--- src/rtl/cpu_pkg.sv ---
// Shared CPU definitions: branch op encodings, resolver FSM states and
// the instruction alignment mask used when checking branch targets.
package cpu_pkg;

    typedef enum logic [1:0] {
        BR_NONE = 2'b00,
        BR_BEQ  = 2'b01,
        BR_BNE  = 2'b10,
        BR_JUMP = 2'b11
    } br_op_t;

    typedef enum logic [1:0] {
        ST_IDLE     = 2'b00,
        ST_REDIRECT = 2'b01,
        ST_FLUSH    = 2'b10
    } rs_state_t;

    // Instructions are word aligned; any set bit here makes a target illegal.
    localparam logic [1:0] INSTR_ALIGN_MASK = 2'b11;

endpackage

--- src/rtl/branch_decide.sv ---
// Combinational branch decision: taken/not-taken, target = pc + imm
// (silent wrap modulo 2^WIDTH) and the misaligned-taken-target flag.
module branch_decide
    import cpu_pkg::*;
#(
    parameter int WIDTH = 32
) (
    input  logic [1:0]       br_op,
    input  logic             eq,
    input  logic [WIDTH-1:0] pc,
    input  logic [WIDTH-1:0] imm,
    output logic             taken,
    output logic [WIDTH-1:0] target,
    output logic             misalign
);

    br_op_t op;

    assign op       = br_op_t'(br_op);
    assign taken    = ((op == BR_BEQ) && eq) || ((op == BR_BNE) && !eq) || (op == BR_JUMP);
    assign target   = pc + imm;
    // Only a taken branch can be misaligned; not-taken targets are never used.
    assign misalign = taken && ((target[1:0] & INSTR_ALIGN_MASK) != 2'b00);

endmodule

--- src/rtl/branch_resolver.sv ---
// Branch resolver: accepts a decoded branch plus comparator result, issues a
// redirect to fetch over valid/ready, then holds flush for FLUSH_CYCLES.
// Optional taken/not-taken statistics counters under BRANCH_RESOLVER_STATS_EN.
module branch_resolver
    import cpu_pkg::*;
#(
    parameter int WIDTH        = 32,
    parameter int FLUSH_CYCLES = 2
) (
    input  logic             clk,
    input  logic             rst,
    input  logic             in_valid,
    output logic             in_ready,
    input  logic [1:0]       br_op,
    input  logic             eq,
    input  logic [WIDTH-1:0] pc,
    input  logic [WIDTH-1:0] imm,
    output logic             redirect_valid,
    input  logic             redirect_ready,
    output logic [WIDTH-1:0] redirect_pc,
    output logic             flush,
    output logic             done,
    output logic             misalign
`ifdef BRANCH_RESOLVER_STATS_EN
    ,
    output logic [31:0]      stat_taken,
    output logic [31:0]      stat_not_taken,
    input  logic             stat_clear
`endif
);

    localparam int CNT_W = 4;

    rs_state_t        state;
    logic [CNT_W-1:0] flush_cnt;
    logic             dec_taken;
    logic             dec_misalign;
    logic [WIDTH-1:0] dec_target;
    logic             accept;

    branch_decide #(.WIDTH(WIDTH)) u_decide (
        .br_op    (br_op),
        .eq       (eq),
        .pc       (pc),
        .imm      (imm),
        .taken    (dec_taken),
        .target   (dec_target),
        .misalign (dec_misalign)
    );

    // in_ready is a registered copy of "state is IDLE", so it is low in reset.
    assign accept = (state == ST_IDLE) && in_valid && in_ready;

    // Resolver FSM with registered outputs and flush down-counter.
    always_ff @(posedge clk or posedge rst) begin
        if (rst) begin
            state          <= ST_IDLE;
            in_ready       <= 1'b0;
            redirect_valid <= 1'b0;
            redirect_pc    <= '0;
            flush          <= 1'b0;
            done           <= 1'b0;
            misalign       <= 1'b0;
            flush_cnt      <= '0;
        end else begin
            done     <= 1'b0;
            misalign <= 1'b0;
            unique case (state)
                ST_IDLE: begin
                    in_ready <= 1'b1;
                    if (accept) begin
                        if (!dec_taken) begin
                            done <= 1'b1;
                        end else if (dec_misalign) begin
                            misalign <= 1'b1;
                            done     <= 1'b1;
                        end else begin
                            redirect_valid <= 1'b1;
                            redirect_pc    <= dec_target;
                            in_ready       <= 1'b0;
                            state          <= ST_REDIRECT;
                        end
                    end
                end
                ST_REDIRECT: begin
                    if (redirect_ready) begin
                        redirect_valid <= 1'b0;
                        flush          <= 1'b1;
                        flush_cnt      <= CNT_W'(FLUSH_CYCLES - 1);
                        state          <= ST_FLUSH;
                    end
                end
                ST_FLUSH: begin
                    if (flush_cnt == '0) begin
                        flush    <= 1'b0;
                        done     <= 1'b1;
                        in_ready <= 1'b1;
                        state    <= ST_IDLE;
                    end else begin
                        flush_cnt <= flush_cnt - 1'b1;
                    end
                end
                default: begin
                    state    <= ST_IDLE;
                    in_ready <= 1'b1;
                end
            endcase
        end
    end

`ifdef BRANCH_RESOLVER_STATS_EN
    // Saturating statistics counters; clear wins over a same-cycle increment.
    always_ff @(posedge clk or posedge rst) begin
        if (rst) begin
            stat_taken     <= '0;
            stat_not_taken <= '0;
        end else if (stat_clear) begin
            stat_taken     <= '0;
            stat_not_taken <= '0;
        end else if (accept) begin
            if (dec_taken && !dec_misalign && (stat_taken != '1))
                stat_taken <= stat_taken + 1'b1;
            if (!dec_taken && (stat_not_taken != '1))
                stat_not_taken <= stat_not_taken + 1'b1;
        end
    end
`endif

endmodule

--- config.mk ---
export PLATFORM = asap7
export DESIGN_NAME = branch_resolver
export DESIGN_NICKNAME = d
export VERILOG_FILES = /design/src/rtl/cpu_pkg.sv /design/src/rtl/branch_decide.sv /design/src/rtl/branch_resolver.sv
export SDC_FILE = /design/constraint.sdc
export NUM_CORES = 1
export LEC_CHECK = 0
export ABC_AREA = 0
export BUFFER_PORTS_ARGS = -buffer_cell BUFx2_ASAP7_75t_R
export CAP_MARGIN = 25
export CORE_ASPECT_RATIO = 0.8
export CORE_MARGIN = 1
export CORE_UTILIZATION = 51
export CORNER = TC
export DETAILED_ROUTE_END_ITERATION = 8
export GPL_ROUTABILITY_DRIVEN = 0
export PLACE_DENSITY = 0.8
export SLEW_MARGIN = 10
export SYNTH_ARGS = -nofsm -noshare
export SYNTH_HDL_FRONTEND = slang
export SYNTH_SLANG_ARGS = --single-unit
--- constraint.sdc ---
# times in ps, capacitances in fF
create_clock -name clk -period 280 [get_ports clk]
set_input_delay 28 -clock clk [delete_from_list [all_inputs] [get_ports clk]]
set_output_delay 28 -clock clk [all_outputs]
set_load 5 [all_outputs]
==> results of run 1 <==
timing repair:
item / CTS / global route
gates resized for setup: 0 / 1
hold buffers: 1 / 0
endpoints found under the hold margin: 1 / 0
endpoints found under the setup margin: 0 / 1
cell usage after synthesis, types with 2 or more instances:
library cell / number
BUFx2_ASAP7_75t_R: 8
XNOR2x1_ASAP7_75t_R: 4
AOI21x1_ASAP7_75t_R: 9
AOI22x1_ASAP7_75t_R: 3
OAI21x1_ASAP7_75t_R: 3
AND3x1_ASAP7_75t_R: 19
INVx1_ASAP7_75t_R: 51
NOR3x1_ASAP7_75t_R: 3
NAND3x1_ASAP7_75t_R: 2
AO31x2_ASAP7_75t_R: 3
OA21x2_ASAP7_75t_R: 34
MAJx2_ASAP7_75t_R: 24
OR4x1_ASAP7_75t_R: 2
OA211x2_ASAP7_75t_R: 11
AOI211x1_ASAP7_75t_R: 5
XOR2x2_ASAP7_75t_R: 36
AO21x1_ASAP7_75t_R: 42
NOR2x1_ASAP7_75t_R: 7
XOR2x1_ASAP7_75t_R: 6
AO211x2_ASAP7_75t_R: 3
OR2x2_ASAP7_75t_R: 8
XNOR2x2_ASAP7_75t_R: 9
AO221x1_ASAP7_75t_R: 8
DFFASRHQNx1_ASAP7_75t_R: 43
AO32x1_ASAP7_75t_R: 3
NAND2x1_ASAP7_75t_R: 34
AO21x2_ASAP7_75t_R: 2
AND2x2_ASAP7_75t_R: 65
OR3x1_ASAP7_75t_R: 7
AND4x1_ASAP7_75t_R: 17
registers in the layout, summed over array words and instances (netlist names):
signal          flops
redirect_pc        32
redirect_valid      1
in_ready            1
flush               1
done                1
misalign            1
flush_cnt           4
state               2
layout make-up:
| class | count | area [um^2] | area share (%) |
|---|---|---|---|
| Multi-Input combinational cell | 378 | 42.9 | 53.6 |
| Sequential cell | 43 | 16.3 | 20.4 |
| Timing Repair Buffer | 172 | 13.7 | 17.2 |
| Inverter | 51 | 2.25 | 2.81 |
| Tap cell | 72 | 2.10 | 2.62 |
| Tie cell | 43 | 1.88 | 2.35 |
| Clock buffer | 6 | 0.714 | 0.893 |
| Clock inverter | 2 | 0.175 | 0.219 |
how the worst min path moves through the flow:
stage | startpoint | slack, ps | depth (start not counted) | endpoint
finish | rst | 4 | 2 | redirect_pc[28]
global route | in_valid | 9 | 3 | misalign
CTS | in_valid | 8 | 3 | misalign
detailed placement | flush | 58 | 1 | flush
global placement | flush | 57 | 1 | flush
floorplan | redirect_ready | 44 | 2 | state[0]
logic make-up after synthesis:
logic type	after synthesis	share of synthesized area (%)
flip-flops	43	26.2
adder cells (fa/ha/maj)	25	5.40
AO/OA/AOI/OAI	132	24.6
buffers and inverters	60	4.77
AND/OR/NAND/NOR	166	24.5
other	1	0.0704
XOR/XNOR	55	14.4
power groups by stage:
stage / Combinational (mW) / Clock (mW) / Sequential [mW]
3_5_place_dp: 0.654 / 0 / 0.350
4_1_cts: 0.656 / 0.115 / 0.345
2_1_floorplan: 0.477 / 0 / 0.340
3_3_place_gp: 0.646 / 0 / 0.348
6_report: 0.653 / 0.114 / 0.344
5_1_grt: 0.681 / 0.121 / 0.349
routing by layer:
metal,up-vias,track usage [%]
M1,2034,-
M2,2726,22.0
M3,350,20.0
M4,66,3.67
M5,0,2.23
M6,0,0
M7,-,0
==> impl_metrics.yaml, run 1 <==
power:
  fin_total_pwr_mw: 1.11
  p_seq_share_pct: 31.0
  power.ir.vdd_worst_mv: 3.75
  pwr_density_cell_nw_per_um2: 13900
  p_sw_share_pct: 41.5
  power.leakage_nw: 61.8
  cellInternalPower_mw: 0.649
  switching_power_mw: 0.461
  pwr-share-comb_pct: 58.8
  power.share.clock_pct: 10.3
grt:
  grt_max_degree: 44
  via_count_of_the_first_global_routing_pass: 5061
  global_route_wire_length_before_repair_um: 2230
  grt_overflow_total: 0
  grt.total_usage_pct: 9.85
floorplanning:
  start_util_pct: 51.9
  die-height_um: 11.9
  fp.dieArea_um2: 170
  number_of_rows_created_at_floorplan: 36
  die_width_um: 14.3
  core_area_um2: 120
  pin_count: 108
yosys:
  synth_top_area_cell: "DFFASRHQNx1_ASAP7_75t_R"
  synth.distinct_cells: 41
  async_reset_ff_share_pct: 100
  synth.top_cell.area_share_pct: 26.2
  yosysWarningCount: 1
  flop_and_latch_count_out_of_synthesis: 43
  yosys_most_used_dff: "DFFASRHQNx1_ASAP7_75t_R"
  ys_top_cells_by_area: "DFFASRHQNx1_ASAP7_75t_R 26%, XOR2x2_ASAP7_75t_R 9.3%, AND2x2_ASAP7_75t_R 9.2%"
  synth.cell_area_um2: 62.1
  seq_area_frac_synth_pct: 26.2
  postSynthAreaPerCell_um2: 0.129
  post_synth_inst_count: 482
sta:
  unrepaired_setup_endpoints_after_global_routing: "no"
  finalSetupViolCount: 0
  timing_worst_slew_pin_value_ps: 198
  worst_slack_ps: 13.1
  final_period_minus_worst_setup_slack_ps: 267
  slew_headroom_pct: 38.0
  setup_tns_final_ps: 0
  post-route-period-util_pct: 95.3
  finalHoldViolations: 0
  maxClockFrequency_mhz: 3750
  worst_clock_skew_ps: 3.06
  final-max-slew-violation-count: 0
  timing.hold.ws_ps: 4.14
clocking:
  tritoncts: "done"
  tritoncts_num_sinks: 43
  clk-insertion-delay-late_ps: 57
  tritoncts.num_buffers: 5
  cts_htree_levels: 2
  cts.clk_slew.worst_paths_ps: 25
  ctsRootBufferMaster: "BUFx4_ASAP7_75t_R"
  cts.repair_timing.setup_buffer_count: 0
  clk_path_buf_depth: 2
place:
  detailed_place.area_um2: 79.0
  dp_cells: 758
  portBuffers: 107
  place_hpwl_um: 1190
  preCtsSetupSlack_ps: -38.6
routing:
  routed_via_density: 6.75
  remaining_drc_errors: 0
  drt-m2-wl_um: 489
  route.detailed.wl_per_inst_um: 1.77
  route.final.wire_length_um: 1360
  dr.max_layer_used: "M5"
  m4RoutedLength_um: 180
  drt_first_iter_violations: 135
  dr.pass1.iters: 4
  routed-via-count: 5176
  wl_m3_um: 639
  route.antenna.remaining_nets: 0
final_layout:
  instances_no_fill: 767
  most_common_cell_after_layout_fill_and_taps_aside: "BUFx2_ASAP7_75t_R"
  final_design_area_no_fill_um2: 80.0
  insertedDiodeCount: 0
  utilization_pct: 66.9
  layout-area-overhead-vs-synth_pct: 28.8
  fraction_of_final_layout_cells_sized_beyond_drive_strength_1_pct: 54.7
  filler_cell_count: 652
  final_cell_mix: "108 x BUFx2_ASAP7_75t_R, 64 x AND2x2_ASAP7_75t_R, 59 x BUFx3_ASAP7_75t_R"
  design.final.nets: 766
setup_path:
  path_max_fanout: 18
  worst_case_reg_to_reg_path_depth: 7
  critical_path.reg2reg.startpoint: "in_ready"
  timing.critical_path.from: "in_ready"
  crit_path_cell_trace: "INVx1 -> AND4x1 -> NAND3x1 -> BUFx4f -> BUFx3 -> NAND2x1 -> OA21x2"
  crit_required_ps: 321
  cp.buffers_inverters: 3
  cp_num_cells: 7
  critical_path.max_stage_delay_ps: 58
  crit_slowest_cell: "DFFASRHQNx1_ASAP7_75t_R"
  setup.reg_to_reg.worst_slack_ps: 13
  cp.arrival_ps: 308
  critical_path.endpoint: "redirect_pc[18]"
  critPathCaptureType: "flip-flop"
  timing.rr.end: "redirect_pc[18]"
  timing.critical_path.max_delay_family: "simple AND/OR/NAND/NOR gates"
  sort_of_element_at_the_start_of_the_critical_path: "flip-flop"
  setup.worst_path.class: "reg -> reg"
run_status:
  status: "completed"
run:
  maxCapViolCount: 0
worst_hold_path:
  timing.hold.worst.class: "in -> async"
No activity file was read; power rests on OpenSTA's default activity.
==> inputs of run 2 (changes only) <==
Settings changed: CORE_UTILIZATION 51 to 52, CTS_BUF_LIST from default to BUFx2_ASAP7_75t_R, PLACE_DENSITY 0.8 to 0.81.
==> run 2 against run 1 <==
Register-to-register slack barely moved. Sequential cell count did not move. Setup slack improved by 0.51 ps. Count of clock-buffer cells in the layout fell by 1. Final cell count fell by 0.39%. Utilization rose by 2.5 points. Non-clock buffer count fell by 1. Global-route usage rose by 0.26 points. Wire length rose by 0.74%. Die area fell by 1.6%. Largest power group unchanged.
==> impl_metrics.yaml, run 2 (same netlist as run 1, synthesis figures left out) <==
sta:
  unrepaired_setup_endpoints_after_global_routing: "no"
  worst_slack_ps: 13.6
  final-max-slew-violation-count: 0
  post-route-period-util_pct: 95.1
  worst_clock_skew_ps: 6.33
  finalSetupViolCount: 0
  timing_worst_slew_pin_value_ps: 192
  maxClockFrequency_mhz: 3750
  finalHoldViolations: 0
  slew_headroom_pct: 40.1
  final_period_minus_worst_setup_slack_ps: 266
floorplanning:
  pin_count: 108
  core_area_um2: 115
  number_of_rows_created_at_floorplan: 35
  die-height_um: 11.8
  die_width_um: 14.2
  fp.dieArea_um2: 167
  start_util_pct: 54.1
place:
  portBuffers: 107
  place_hpwl_um: 1200
  dp_cells: 755
  detailed_place.area_um2: 78.9
  preCtsSetupSlack_ps: -34.9
clocking:
  tritoncts.num_buffers: 5
  tritoncts: "done"
  cts.clk_slew.worst_paths_ps: 43
  cts_htree_levels: 2
  cts.repair_timing.setup_buffer_count: 0
  post_cts_resize_count: 0
  clk-insertion-delay-late_ps: 58
  ctsRootBufferMaster: "BUFx2_ASAP7_75t_R"
  clk_path_buf_depth: 2
  tritoncts_num_sinks: 43
run_status:
  status: "completed"
final_layout:
  largest_reg_flops: 32
  reg_top3: "redirect_pc: 32 flops, flush_cnt: 4 flops, state: 2 flops"
  filler_cell_count: 613
  layout-area-overhead-vs-synth_pct: 28.2
  utilization_pct: 69.3
  insertedDiodeCount: 0
  instances_no_fill: 764
  fraction_of_final_layout_cells_sized_beyond_drive_strength_1_pct: 54.6
  final_design_area_no_fill_um2: 79.6
  final_cell_mix: "113 x BUFx2_ASAP7_75t_R, 64 x AND2x2_ASAP7_75t_R, 59 x BUFx3_ASAP7_75t_R"
  most_common_cell_after_layout_fill_and_taps_aside: "BUFx2_ASAP7_75t_R"
  registers.top_by_ff_count: "redirect_pc"
  design.final.nets: 765
power:
  pwr-share-comb_pct: 60.0
  cellInternalPower_mw: 0.622
  p_sw_share_pct: 42.9
  fin_total_pwr_mw: 1.09
  power.leakage_nw: 61.2
  p_seq_share_pct: 31.5
  power.share.clock_pct: 8.5
  pwr_density_cell_nw_per_um2: 13700
  switching_power_mw: 0.468
  power.ir.vdd_worst_mv: 3.76
routing:
  drt_first_iter_violations: 147
  route.detailed.wl_per_inst_um: 1.79
  routed-via-count: 5174
  routed_via_density: 6.77
  remaining_drc_errors: 0
  route.antenna.remaining_nets: 0
  route.final.wire_length_um: 1370
  dr.pass1.iters: 4
setup_path:
  critPathCaptureType: "flip-flop"
  worst_case_reg_to_reg_path_depth: 7
  cp.arrival_ps: 306
  crit_slowest_cell: "DFFASRHQNx1_ASAP7_75t_R"
  critical_path.reg2reg.startpoint: "in_ready"
  timing.rr.end: "redirect_pc[24]"
  path_max_fanout: 15
  cp.buffers_inverters: 3
  crit_path_cell_trace: "INVx1 -> AND4x1 -> NAND3x1 -> BUFx6f -> BUFx3 -> AOI22x1 -> AND3x1"
  critical_path.max_stage_delay_ps: 63
  crit_required_ps: 319
  sort_of_element_at_the_start_of_the_critical_path: "flip-flop"
  setup.reg_to_reg.worst_slack_ps: 14
  timing.critical_path.max_delay_family: "simple AND/OR/NAND/NOR gates"
  setup.worst_path.class: "reg -> reg"
worst_hold_path:
  min_delay_worst_endpoint: "misalign"
  timing.hold.worst.start: "in_valid"
  min_path_cells: 3
  timing.hold.worst.class: "in -> reg"
run:
  maxCapViolCount: 0
grt:
  via_count_of_the_first_global_routing_pass: 4923
  grt.total_usage_pct: 10.1
  grt_overflow_total: 0
  grt_max_degree: 44
  global_route_wire_length_before_repair_um: 2220
[run 2: final cells by class]
class | instances | area (um^2) | share of cell area (%)
clock buffers | 5 | 0.365 | 0.458
clock inverters | 3 | 0.292 | 0.366
inverters | 51 | 2.25 | 2.82
multi-input cells | 378 | 42.9 | 53.8
flip-flops and latches | 43 | 16.3 | 20.5
well taps | 70 | 2.04 | 2.56
tie cells | 43 | 1.88 | 2.36
repair buffers | 171 | 13.6 | 17.1
[run 2: metrics by stage]
step / hold WS [ps] / TNS [ps]
2_1_floorplan: 44.3 / -7.41
3_3_place_gp: 57.3 / -372
3_5_place_dp: 61.5 / -439
4_1_cts: 2.57 / 0
5_1_grt: 1.17 / 0
6_report: 4.57 / 0
[run 2: metal layers]
| layer | wire [um] | vias to the layer above | global-route usage, % |
|---|---|---|---|
| M7 | 0 | - | 0 |
| M6 | 0 | 0 | 0 |
| M5 | 49 | 0 | 2.35 |
| M4 | 170 | 58 | 3.27 |
| M3 | 635 | 319 | 19.7 |
| M2 | 513 | 2765 | 24.1 |
| M1 | - | 2032 | - |
[run 2: worst reg2reg max path, delay by kind of cell (launching register included)]
family                 cells  stage delay [ps]
AOI/OAI and AO/OA          1               13
DFF                        1               63
buffers and inverters      3               75
and+or+nand+nor            3               97
[run 2: what timing repair did]
item | in CTS | in global routing
hold buffers | 1 | 0
hold endpoints to repair | 1 | 0
setup endpoints to repair | 0 | 0
[run 2: worst max-delay path by stage]
stage,from,to,depth (start not counted)
final,in_ready,redirect_pc[24],7
after detailed placement,pc[0],redirect_pc[22],10
after global routing,in_ready,redirect_pc[3],6
after CTS,in_ready,redirect_pc[24],7
after global placement,pc[0],redirect_pc[26],10
after floorplan,pc[0],redirect_pc[22],9
[run 2: power groups by stage]
stage	registers (mW)	clock network, mW	logic (mW)
after floorplan	0.340	0	0.477
after global placement	0.348	0	0.648
after detailed placement	0.350	0	0.655
after CTS	0.343	0.0921	0.657
after global routing	0.348	0.0972	0.682
final	0.343	0.0929	0.654
